### src/rtl/wts_channel_register.sv
// wts_channel_register
// Host register block for the wave table sound core. Decodes windowed host
// accesses into per-channel frequency/volume/enable registers and a mode
// register, and forwards wave RAM accesses to the wave SRAM through a
// request/acknowledge FSM with a one-deep pending slot. Channel parameters
// are looked up by channel index for the time-multiplexed tone generator.
module wts_channel_register #(
   parameter int CHANNELS = 5,
   parameter int FREQ_W   = 12,
   parameter int VOL_W    = 4,
   parameter int IDX_W    = 3
) (
   input  logic                nreset,
   input  logic                clk,
   input  logic                wrreq,
   input  logic                rdreq,
   input  logic [8:0]          address,
   input  logic [7:0]          wrdata,
   output logic [7:0]          rddata,
   output logic                rdvalid,
   output logic                busy,
   output logic                overrun,
   output logic                sram_req,
   output logic                sram_we,
   output logic [IDX_W-1:0]    sram_id,
   output logic [4:0]          sram_a,
   output logic [7:0]          sram_d,
   input  logic                sram_ack,
   input  logic [7:0]          sram_q,
   input  logic [IDX_W-1:0]    ch_index,
   output logic [FREQ_W-1:0]   ch_freq,
   output logic [VOL_W-1:0]    ch_vol,
   output logic                ch_enable,
   output logic [CHANNELS-1:0] clear_counter,
   output logic                wave_reset
);

   typedef enum logic [1:0] {
      ST_IDLE = 2'd0,
      ST_REQ  = 2'd1,
      ST_RESP = 2'd2
   } wave_state_t;

   // Channel count as a 4-bit value so the 3-bit wave channel field compares cleanly.
   localparam logic [3:0] CHAN_LIMIT = 4'(CHANNELS);

   // Channel register file
   logic [FREQ_W-1:0]   freq_q   [CHANNELS];
   logic [FREQ_W-1:0]   freq_d   [CHANNELS];
   logic [7:0]          shadow_q [CHANNELS];
   logic [7:0]          shadow_d [CHANNELS];
   logic [VOL_W-1:0]    vol_q    [CHANNELS];
   logic [VOL_W-1:0]    vol_d    [CHANNELS];
   logic [CHANNELS-1:0] enable_q, enable_d;
   logic [CHANNELS-1:0] clear_q, clear_d;
   logic                wave_reset_q, wave_reset_d;

   // Register read path
   logic                reg_rdvalid_q, reg_rdvalid_d;
   logic [7:0]          reg_rddata_q, reg_rddata_d;

   // Tone pipeline lookup
   logic [FREQ_W-1:0]   ch_freq_q, ch_freq_d;
   logic [VOL_W-1:0]    ch_vol_q, ch_vol_d;
   logic                ch_enable_q, ch_enable_d;

   // Wave FSM, in-flight transaction and pending slot
   wave_state_t         state_q, state_d;
   logic                txn_we_q, txn_we_d;
   logic [IDX_W-1:0]    txn_id_q, txn_id_d;
   logic [4:0]          txn_a_q, txn_a_d;
   logic [7:0]          txn_d_q, txn_d_d;
   logic                pend_valid_q, pend_valid_d;
   logic                pend_we_q, pend_we_d;
   logic [IDX_W-1:0]    pend_id_q, pend_id_d;
   logic [4:0]          pend_a_q, pend_a_d;
   logic [7:0]          pend_d_q, pend_d_d;
   logic [7:0]          wave_data_q, wave_data_d;
   logic                overrun_q, overrun_d;

   // Access decode
   logic                wr_en;
   logic                rd_en;
   logic                is_wave;
   logic                wave_ch_ok;
   logic                wave_acc;
   logic [7:0]          reg_off;
   logic [7:0]          rd_value;

   // Classify the host access; a simultaneous write suppresses the read.
   always_comb begin
      wr_en      = wrreq;
      rd_en      = rdreq & ~wrreq;
      is_wave    = ~address[8];
      wave_ch_ok = ({1'b0, address[7:5]} < CHAN_LIMIT);
      wave_acc   = (wr_en | rd_en) & is_wave & wave_ch_ok;
      reg_off    = address[7:0];
   end

   // Register writes, read-data mux and phase-reset pulses.
   always_comb begin
      freq_d         = freq_q;
      shadow_d       = shadow_q;
      vol_d          = vol_q;
      enable_d       = enable_q;
      wave_reset_d   = wave_reset_q;
      clear_d        = '0;
      rd_value       = 8'hFF;
      if (!is_wave) begin
         for (int k = 0; k < CHANNELS; k++) begin
            if (reg_off == 8'(2 * k)) begin
               rd_value = freq_q[k][7:0];
               if (wr_en) begin
                  // Low byte waits in the shadow until the high byte commits both.
                  shadow_d[k] = wrdata;
                  clear_d[k]  = 1'b1;
               end
            end
            if (reg_off == 8'(2 * k + 1)) begin
               rd_value = 8'(freq_q[k][FREQ_W-1:8]);
               if (wr_en) begin
                  freq_d[k]  = {wrdata[FREQ_W-9:0], shadow_q[k]};
                  clear_d[k] = 1'b1;
               end
            end
            if (reg_off == 8'(16 + k)) begin
               rd_value = 8'(vol_q[k]);
               if (wr_en) begin
                  vol_d[k] = wrdata[VOL_W-1:0];
               end
            end
         end
         if (reg_off == 8'h18) begin
            rd_value = 8'(enable_q);
            if (wr_en) begin
               enable_d = wrdata[CHANNELS-1:0];
            end
         end
         if (reg_off == 8'h19) begin
            rd_value = {2'b00, wave_reset_q, 5'b00000};
            if (wr_en) begin
               wave_reset_d = wrdata[5];
            end
         end
      end
      // Wave accesses to absent channels are answered here with 0xFF.
      reg_rdvalid_d = rd_en & (~is_wave | ~wave_ch_ok);
      reg_rddata_d  = reg_rdvalid_d ? rd_value : 8'h00;
   end

   // Channel lookup uses next-state values so a write at T is seen from T+1.
   always_comb begin
      ch_freq_d   = '0;
      ch_vol_d    = '0;
      ch_enable_d = 1'b0;
      for (int k = 0; k < CHANNELS; k++) begin
         if (ch_index == IDX_W'(k)) begin
            ch_freq_d   = freq_d[k];
            ch_vol_d    = vol_d[k];
            ch_enable_d = enable_d[k];
         end
      end
   end

   // Wave FSM next state, transaction launch and pending-slot management.
   always_comb begin
      state_d      = state_q;
      txn_we_d     = txn_we_q;
      txn_id_d     = txn_id_q;
      txn_a_d      = txn_a_q;
      txn_d_d      = txn_d_q;
      pend_valid_d = pend_valid_q;
      pend_we_d    = pend_we_q;
      pend_id_d    = pend_id_q;
      pend_a_d     = pend_a_q;
      pend_d_d     = pend_d_q;
      wave_data_d  = wave_data_q;
      overrun_d    = 1'b0;
      case (state_q)
         ST_IDLE: begin
            if (pend_valid_q) begin
               state_d      = ST_REQ;
               txn_we_d     = pend_we_q;
               txn_id_d     = pend_id_q;
               txn_a_d      = pend_a_q;
               txn_d_d      = pend_d_q;
               pend_valid_d = 1'b0;
            end else if (wave_acc) begin
               state_d  = ST_REQ;
               txn_we_d = wr_en;
               txn_id_d = IDX_W'(address[7:5]);
               txn_a_d  = address[4:0];
               txn_d_d  = wrdata;
            end
         end
         ST_REQ: begin
            if (sram_ack) begin
               if (txn_we_q) begin
                  state_d = ST_IDLE;
               end else begin
                  state_d     = ST_RESP;
                  wave_data_d = sram_q;
               end
            end
         end
         ST_RESP: begin
            // A register read result owns this cycle; hold the wave result.
            if (!reg_rdvalid_q) begin
               state_d = ST_IDLE;
            end
         end
         default: state_d = ST_IDLE;
      endcase
      // Wave access that cannot launch directly: park it or drop it.
      if (wave_acc && !(state_q == ST_IDLE && !pend_valid_q)) begin
         if (state_q == ST_IDLE || !pend_valid_q) begin
            pend_valid_d = 1'b1;
            pend_we_d    = wr_en;
            pend_id_d    = IDX_W'(address[7:5]);
            pend_a_d     = address[4:0];
            pend_d_d     = wrdata;
         end else begin
            overrun_d = 1'b1;
         end
      end
   end

   // Wave FSM state register.
   always_ff @(posedge clk or negedge nreset) begin
      if (!nreset) begin
         state_q <= ST_IDLE;
      end else begin
         state_q <= state_d;
      end
   end

   // Host-visible outputs; register read results take priority over wave data.
   always_comb begin
      sram_req      = (state_q == ST_REQ);
      sram_we       = txn_we_q;
      sram_id       = txn_id_q;
      sram_a        = txn_a_q;
      sram_d        = txn_d_q;
      rdvalid       = reg_rdvalid_q | (state_q == ST_RESP);
      rddata        = reg_rdvalid_q ? reg_rddata_q :
                      ((state_q == ST_RESP) ? wave_data_q : 8'h00);
      busy          = (state_q != ST_IDLE) | pend_valid_q;
      overrun       = overrun_q;
      clear_counter = clear_q;
      wave_reset    = wave_reset_q;
      ch_freq       = ch_freq_q;
      ch_vol        = ch_vol_q;
      ch_enable     = ch_enable_q;
   end

   // All remaining storage: channel registers, read path, lookup, wave datapath.
   always_ff @(posedge clk or negedge nreset) begin
      if (!nreset) begin
         for (int k = 0; k < CHANNELS; k++) begin
            freq_q[k]   <= '0;
            shadow_q[k] <= '0;
            vol_q[k]    <= '0;
         end
         enable_q      <= '0;
         clear_q       <= '0;
         wave_reset_q  <= 1'b0;
         reg_rdvalid_q <= 1'b0;
         reg_rddata_q  <= 8'h00;
         ch_freq_q     <= '0;
         ch_vol_q      <= '0;
         ch_enable_q   <= 1'b0;
         txn_we_q      <= 1'b0;
         txn_id_q      <= '0;
         txn_a_q       <= '0;
         txn_d_q       <= '0;
         pend_valid_q  <= 1'b0;
         pend_we_q     <= 1'b0;
         pend_id_q     <= '0;
         pend_a_q      <= '0;
         pend_d_q      <= '0;
         wave_data_q   <= '0;
         overrun_q     <= 1'b0;
      end else begin
         for (int k = 0; k < CHANNELS; k++) begin
            freq_q[k]   <= freq_d[k];
            shadow_q[k] <= shadow_d[k];
            vol_q[k]    <= vol_d[k];
         end
         enable_q      <= enable_d;
         clear_q       <= clear_d;
         wave_reset_q  <= wave_reset_d;
         reg_rdvalid_q <= reg_rdvalid_d;
         reg_rddata_q  <= reg_rddata_d;
         ch_freq_q     <= ch_freq_d;
         ch_vol_q      <= ch_vol_d;
         ch_enable_q   <= ch_enable_d;
         txn_we_q      <= txn_we_d;
         txn_id_q      <= txn_id_d;
         txn_a_q       <= txn_a_d;
         txn_d_q       <= txn_d_d;
         pend_valid_q  <= pend_valid_d;
         pend_we_q     <= pend_we_d;
         pend_id_q     <= pend_id_d;
         pend_a_q      <= pend_a_d;
         pend_d_q      <= pend_d_d;
         wave_data_q   <= wave_data_d;
         overrun_q     <= overrun_d;
      end
   end

endmodule

### config.mk
export PLATFORM = asap7
export DESIGN_NAME = wts_channel_register
export DESIGN_NICKNAME = d
export VERILOG_FILES = /design/src/rtl/wts_channel_register.sv
export SDC_FILE = /design/constraint.sdc
export NUM_CORES = 1
export LEC_CHECK = 0
export ABC_CLOCK_PERIOD_IN_PS = 360
export BUFFER_PORTS_ARGS = -buffer_cell BUFx2_ASAP7_75t_R
export CAP_MARGIN = 0
export CORE_UTILIZATION = 33
export CORNER = TC
export CTS_BUF_LIST = BUFx8_ASAP7_75t_R BUFx16f_ASAP7_75t_R
export DETAILED_ROUTE_END_ITERATION = 8
export GPL_TIMING_DRIVEN = 0
export PLACE_DENSITY = 0.64
export SYNTH_ARGS = -nofsm -noshare
export SYNTH_HDL_FRONTEND = slang
export SYNTH_SLANG_ARGS = --single-unit
### constraint.sdc
# times in ps, capacitances in fF
create_clock -name clk -period 360 [get_ports clk]
set_clock_uncertainty 10 [all_clocks]
set_input_delay 36 -clock clk [delete_from_list [all_inputs] [get_ports clk]]
set_output_delay 36 -clock clk [all_outputs]
set_load 2 [all_outputs]
; ---- Word-level counts from Yosys, hierarchy flattened
; Cells that the tools add are included.
[totals]
mem_count = 0
ram_bits = 0
rom_bits = 0
output_inout_bits = 52
input_bits = 33
latchBits = 0
register_bits = 203
word_cells = 190
[classes]
n_reduce_logical = 20
n_mux = 97
shift = 0
magnitude_cmp = 1
mul = 0
eq_ne = 25
add_sub_neg = 0
div_mod_pow = 0
n_bitwise = 12
[ops]
columns = op, n
row1 = 8-bit 2-to-1 mux, 23
row2 = 12-bit 2-to-1 mux, 15
row3 = 4-bit 2-to-1 mux, 15
row4 = 60-bit 2-to-1 mux, 1
row5 = 8-bit by 5-bit == test with 1-bit output (second input constant), 7
row6 = 8-bit by 3-bit == test with 1-bit output (second input constant), 4
row7 = 5-bit 2-to-1 mux, 6
row8 = 1-bit 2-to-1 mux, 28
row9 = 3-bit AND reduction, 8
row10 = 20-bit 2-to-1 mux, 1
row11 = 8-bit by 2-bit == test with 1-bit output (second input constant), 2
row12 = 8-bit by 4-bit == test with 1-bit output (second input constant), 2
row13 = 2-bit 2-to-1 mux, 5
row14 = 8-bit by 1-bit == test with 1-bit output (second input constant), 1
row15 = 8-bit logical NOT, 1
row16 = 3-bit by 2-bit == test with 1-bit output (second input constant), 2
row17 = 3-bit 2-to-1 mux, 2
row18 = 2-bit case mux with 3 select lines, 1
row19 = 1-bit bitwise AND, 4
row20 = 1-bit inverter, 4
row21 = 1-bit OR, 4
row22 = 2-bit AND reduction, 2
row23 = 2-bit nonzero test, 2
row24 = 3-bit by 1-bit == test with 1-bit output (second input constant), 1
row25 = other kinds (12), 14

; ---- Logic depth before layout (Yosys ltp)
; Gate-level depths: netlist of the first run.
[depth]
ltp_word = 20
depth_mapped = 11
ltp_nobuf = 7

; ---- Least setup slack after synthesis of the first run
; No wires, ideal clock.
[synth_timing]
kind = in2reg
start = input port address[4]
end = register shadow_q[23] in the netlist's numbering
arrival_time_ps = 325.5
setup_ps = 18.8
path_buffers = 5
slack_ps = 5.6
stages = 10
t_required_ps = 331.2
path_cell_list = BUFx6f -> OR4x1 -> BUFx2 -> OR3x1 -> BUFx2 -> OR2x2 -> BUFx2 -> BUFx2 -> NAND2x1 -> OA21x2
[synth_between]
elab_chain_len = 2
[synth_lines]
columns = item, line
row1 = from (decl), 17  ; input logic [8:0] address,
row2 = 8-bit by 3-bit == test with 1-bit output, 111  ; if (reg_off == 8'(2 * k)) begin
row3 = 3-bit AND reduction (no line), -
row4 = "to (signal, indexed assignment)", 286  ; shadow_q[k] <= shadow_d[k];
row5 = to (decl), 50  ; logic [7:0] shadow_q [CHANNELS];
; No other way between the ends.
; A chain may end at the register's enable or synchronous reset.

==> impl_metrics.tcl, run 1 <==
set metrics [dict create \
    run_status "complete, no violations" \
    placed_area_sq_um 169 \
    dieArea_sq_um 542 \
    m3_length_um 1940 \
    synthTopCellsByArea "DFFASRHQNx1, NAND2x1, OA21x2, AOI21x1, BUFx2" \
    worstHoldPathType "in2async" \
    leakage_nw 142 \
    cts_tree "done" \
    reg2reg_to "pend_d_q[3]" \
    detail_route.vias_per_cell 7.38 \
    cts_setup_buffers 0 \
    setup_viol 0 \
    reg2reg_slack_ps 57 \
    synth_common_cells "DFFASRHQNx1, NAND2x1, OA21x2, INVx1, AOI21x1" \
    netSwitchingPower_mw 0.552 \
    tightest_slew_ps 155 \
    ys_ff_latch 203 \
    place_congestion 0.609 \
    htree_levels 1 \
    arrival_ps 406 \
    ys.flop_type "DFFASRHQNx1" \
    slew_violations 0 \
    grt_usage_pct 8.58 \
    drt_first_iter_violations 333 \
    fp-row-count 78 \
    io_buffers 74 \
    top_layer "M5" \
    diodes 0 \
    grt_pass1_vias 9881 \
    cts_buffers 26 \
    cts_buffer_depth 3 \
    fin_util_pct 40.4 \
    crit_type "in2reg" \
    avgSynthCellArea_sq_um 0.156 \
    fillers 2205 \
    clkLatencyLatePin_ps 83 \
    route.m4.wl_um 407 \
    power_frac_seq_pct 42.3 \
    drive_gt1_share_pct 34.3 \
    cts_root_buffer "BUFx8" \
    rsz0062_at_grt "false" \
    grt_max_degree 77 \
    max_freq_mhz 2920 \
    die_h_um 23.3 \
    die_x_um 23.3 \
    num_vias 11014 \
    crit_fanout 10 \
    end_kind "register" \
    ys_seq_area_share_pct 51.5 \
    synthDistinctLibCells 38 \
    syn_area_sq_um 149 \
    comb_power_share_pct 25.0 \
    worstSetupEndpoint "ch_freq[10]" \
    finalInstanceArea_sq_um 180 \
    placed_cells 1389 \
    drc 0 \
    syn-instance-count 955 \
    fin_crit_ps 343 \
    syn_to_final_growth_pct 20.8 \
    p_int_mw 1.27 \
    initial_core_util_pct 33.4 \
    detail_route.wirelength_um 3930 \
    place_hpwl_um 2850 \
    grt_pass1_wl_um 5780 \
    num_io_pins 85 \
    fin_cells 1493 \
    r2r-start "state_q[0]" \
    m2_length_um 1470 \
    yosysWarnings 1 \
    overflow 0 \
    r2r_cells 6 \
    vdd_drop_max_mv 5.34 \
    async_flop_share_pct 100 \
    wire_per_inst_um 2.63 \
    power_frac_clock_pct 32.7 \
    fin_nets 1353 \
    startpoint_type "primary input" \
    layout_worst_path_cycle_share_pct 95.2 \
    p_sw_share_pct 30.3 \
    cts_sinks 203 \
    coreArea_sq_um 447 \
    synth.most_common_cell "DFFASRHQNx1" \
    p_per_area_nw_per_um2 10100 \
    dr.pass1.iters 4 \
    detail-route-antenna-nets 0 \
    total_power_mw 1.82 \
    synth_top_area_cell "DFFASRHQNx1" \
    hold_slack_ps 2.80 \
    relSlewSlack_pct 51.7 \
    hold_viol 0 \
    cap_violations 0 \
    crit_required_ps 423 \
    clkSlewWorstSetupHoldPaths_ps 15 \
    synth_top_area_share_pct 51.5 \
    crit_path_start "address[3]" \
]
cells in the final DEF, fill, tap and decap left out, types with 34 or more instances in the layout:
cell type	n
BUFx2	187
AND2x2	34
AO21x1	39
DFFASRHQNx1	203
TIEHIx1	203
AOI21x1	58
OA21x2	103
BUFx8	38
NAND2x1	121
INVx1	78
NOR2x1	34
cells by family (layout without fill, tap and decap cells):
logic type	Yosys count	after routing	synth area share, %
other cells	1	203	0.0293
compound gates	315	315	24.7
buf+inv	144	324	5.82
fa+ha+maj	1	1	0.0878
xor+xnor	1	1	0.107
simple gates	290	290	17.7
flops	203	203	51.5
power groups by stage:
stage	sequential, mW	clock (mW)	combinational [mW]
finish	0.771	0.595	0.456
floorplan	0.775	0	0.323
global route	0.777	0.626	0.483
global placement	0.789	0	0.427
CTS	0.771	0.601	0.460
detailed placement	0.785	0	0.433
state kept, by name, indices dropped and copies added (netlist names), 8 cells and up:
register      flops
ch_freq          12
freq_q           60
pend_d_q          8
reg_rddata_q      8
shadow_q         40
sram_d            8
vol_q            20
wave_data_q       8
worst min-delay path by stage:
stage | endpoint | start | cells past startpoint | slack [ps]
finish | vol_q[2] | nreset | 5 | 3
global route | state_q[0] | sram_ack | 5 | 0.4
CTS | pend_a_q[4] | address[4] | 4 | 0.8
detailed placement | ch_vol[2] | nreset | 1 | 37
global placement | sram_d[0] | sram_d[0] | 1 | 48
floorplan | ch_enable | nreset | 0 | 5
metal layers:
metal  vias up  track usage, %
M7           -               0
M6           0               0
M5           0            1.46
M4          82            2.24
M3         709            17.6
M2        6359            20.5
M1        3864               -
metrics by stage:
step | setup TNS (ps) | worst slack (ps)
finish | 0 | 17.4
global route | 0 | 13.4
CTS | 0 | 12.2
detailed placement | -652 | -39.3
global placement | -12581 | -75.4
floorplan | 0 | 5.61
what timing repair did:
item	in CTS	in global routing
endpoints found under the setup margin	0	3
hold endpoints to repair	139	1
hold buffers	59	1
critical path, stage by stage:
cell and delay [ps]:
BUFx2 16, BUFx2 20, BUFx3 27, NOR2x1 31
AND5x2 60, NAND2x1 40, BUFx2 52, OA21x2 36
AO222x2 45, AO221x1 34
final cells by class:
class | instances | area [sq um] | area share, %
flip-flops and latches | 203 | 77.0 | 42.6
multi-input cells | 607 | 63.7 | 35.3
repair buffers | 136 | 10.8 | 6.00
tie cells | 203 | 8.88 | 4.92
clock buffers | 37 | 6.47 | 3.59
plain buffers | 67 | 5.29 | 2.93
well taps | 156 | 4.55 | 2.52
inverters | 76 | 3.34 | 1.85
clock inverters | 8 | 0.437 | 0.242
Power figures use the tool's default switching activity.
==> inputs of run 2 (changes only) <==
--- a/config.mk
+++ b/config.mk
@@ -8,12 +8,14 @@
 export ABC_CLOCK_PERIOD_IN_PS = 360
 export BUFFER_PORTS_ARGS = -buffer_cell BUFx2_ASAP7_75t_R
 export CAP_MARGIN = 0
+export CELL_PAD_IN_SITES_DETAIL_PLACEMENT = 0
+export CELL_PAD_IN_SITES_GLOBAL_PLACEMENT = 1
 export CORE_UTILIZATION = 33
 export CORNER = TC
 export CTS_BUF_LIST = BUFx8_ASAP7_75t_R BUFx16f_ASAP7_75t_R
 export DETAILED_ROUTE_END_ITERATION = 8
 export GPL_TIMING_DRIVEN = 0
-export PLACE_DENSITY = 0.64
+export PLACE_DENSITY = 0.72
 export SYNTH_ARGS = -nofsm -noshare
 export SYNTH_HDL_FRONTEND = slang
 export SYNTH_SLANG_ARGS = --single-unit
==> constraint.sdc (replaced) <==
# times in ps, capacitances in fF
create_clock -name clk -period 360 [get_ports clk]
set_clock_uncertainty 10 [all_clocks]
set_input_delay 72 -clock clk [delete_from_list [all_inputs] [get_ports clk]]
set_output_delay 72 -clock clk [all_outputs]
set_load 2 [all_outputs]
==> run 2 against run 1 <==
Effect of this change: via count decreased by 1.8%; flip-flop and latch count stayed put; sequential power about the same; cell count decreased by 3.0%; combinational power is 3% lower; highest routed layer unchanged; setup slack got worse by 4.6 ps; first-iteration DRC count down 14%; critical path type unchanged; critical endpoint unchanged; sequential share of layout area up 0.69 points; final area down 1.6%.
==> impl_metrics.tcl, run 2 (synthesized netlist as in run 1, its figures left out) <==
set metrics [dict create \
    run_status "complete, no violations" \
    hold_viol 0 \
    crit_family "simple AND/OR/NAND/NOR gates" \
    place_congestion 0.608 \
    cts_buffers 26 \
    worstHoldPathType "in2async" \
    htree_levels 1 \
    diodes 0 \
    route.m4.wl_um 358 \
    die_h_um 23.3 \
    largest_registers "freq_q: 60 flops, shadow_q: 40 flops, vol_q: 20 flops" \
    detail_route.vias_per_cell 7.47 \
    wire_per_inst_um 2.70 \
    io_buffers 74 \
    detail_route.wirelength_um 3910 \
    grt_max_degree 68 \
    grt_usage_pct 8.61 \
    cpMostUsedCell "BUFx3" \
    arrival_ps 411 \
    crit_path_top_delay_cell "AND5x2" \
    clkSlewWorstSetupHoldPaths_ps 14 \
    end_kind "register" \
    overflow 0 \
    relSlewSlack_pct 60.7 \
    dieArea_sq_um 542 \
    cts_buffer_depth 3 \
    fin_crit_ps 347 \
    die_x_um 23.3 \
    syn_to_final_growth_pct 18.9 \
    p_per_area_nw_per_um2 9840 \
    clkLatencyLatePin_ps 84 \
    cts_tree "done" \
    crit_type "in2reg" \
    placed_cells 1390 \
    vdd_drop_max_mv 6.14 \
    slew_violations 0 \
    grt_pass1_vias 9470 \
    fin_nets 1309 \
    hold_slack_ps 6.75 \
    tightest_slew_ps 126 \
    layout_worst_path_cycle_share_pct 96.5 \
    crit_required_ps 423 \
    setup_viol 0 \
    crit_path_max_incr_delay_ps 60 \
    dr.pass1.iters 4 \
    m3_length_um 1920 \
    max_freq_mhz 2880 \
    place_hpwl_um 2890 \
    crit_fanout 10 \
    rsz0062_at_grt "false" \
    num_vias 10812 \
    largest_reg_flops 60 \
    crit_chain "BUFx2, BUFx3, NOR2x1, AND5x2, NAND2x1, BUFx3, OA21x2, AO222x2, AO221x1" \
    grt_pass1_wl_um 5750 \
    coreArea_sq_um 447 \
    drc 0 \
    initial_core_util_pct 33.4 \
    drt_first_iter_violations 285 \
    cts_root_buffer "BUFx8" \
    m2_length_um 1520 \
    layout_common_cells "DFFASRHQNx1, TIEHIx1, BUFx2" \
    drive_gt1_share_pct 31.8 \
    detail-route-antenna-nets 0 \
    crit_buf_inv 3 \
    leakage_nw 141 \
    startpoint_type "primary input" \
    fin_cells 1448 \
    cap_violations 0 \
    cts_sinks 203 \
    fp-row-count 78 \
    top_register "freq_q" \
    num_io_pins 85 \
]
-- run 2: metrics by stage --
step | TNS, ps | setup WS, ps | cell area (sq um) | utilization [%] | total power, mW
floorplan | -7.15 | -5.42 | 159 | - | 1.10
global placement | -20320 | -106 | 169 | 37.8 | 1.22
detailed placement | -2275 | -61.5 | 170 | 38.1 | 1.22
CTS | 0 | 1.31 | 177 | 39.6 | 1.75
global route | 0 | 0.279 | 178 | 39.7 | 1.81
finish | 0 | 12.8 | 178 | 39.7 | 1.75
-- run 2: area by class of cell --
cell class	count	area, sq um
Tap cell	156	4.55
Timing Repair Buffer	92	7.92
Inverter	76	3.38
Clock buffer	31	5.42
Multi-Input combinational cell	607	63.9
Tie cell	203	8.88
Clock inverter	13	0.612
Sequential cell	203	77.0
Fill cell	2218	269
Buffer	67	5.90
-- run 2: where the power goes --
part           internal [mW]  total (mW)  leakage (nW)  switching (mW)
Combinational          0.202       0.443          94.2           0.241
Sequential             0.707       0.769          39.0          0.0623
Clock                  0.297       0.535          7.81           0.239
-- run 2: routing by layer --
| layer | global-route usage, % | share of wire (%) | vias up |
|---|---|---|---|
| M1 | - | - | 3775 |
| M6 | 0 | 0 | 0 |
| M7 | 0 | 0 | - |
| M4 | 1.87 | 9.2 | 92 |
| M2 | 21.1 | 39 | 6303 |
| M5 | 1.70 | 3.0 | 0 |
| M3 | 17.5 | 49 | 642 |
-- run 2: repair_timing --
item                                    CTS  global route
hold buffers                             10             2
setup buffers                             0             3
endpoints found under the hold margin    41             2
endpoints found under the setup margin   10             9
gates resized for setup                   4             3
-- run 2: final timing paths --
kind	startpoint	to	slack, ps	cells after the start
setup / recovery	address[3]	ch_freq[10]	13	9
hold / removal	nreset	shadow_q[0]	7	3
setup reg to reg	state_q[0]	pend_d_q[2]	39	7
hold reg to reg	sram_a[0]	sram_a[0]	48	1
max in group asynchronous	nreset	wave_data_q[3]	220	5
min in group clk	wrreq	pend_we_q	10	2
-- run 2: tightest hold or removal path, delay by kind of cell --
kind	cells	cell delay [ps]
buffers and inverters	3	51
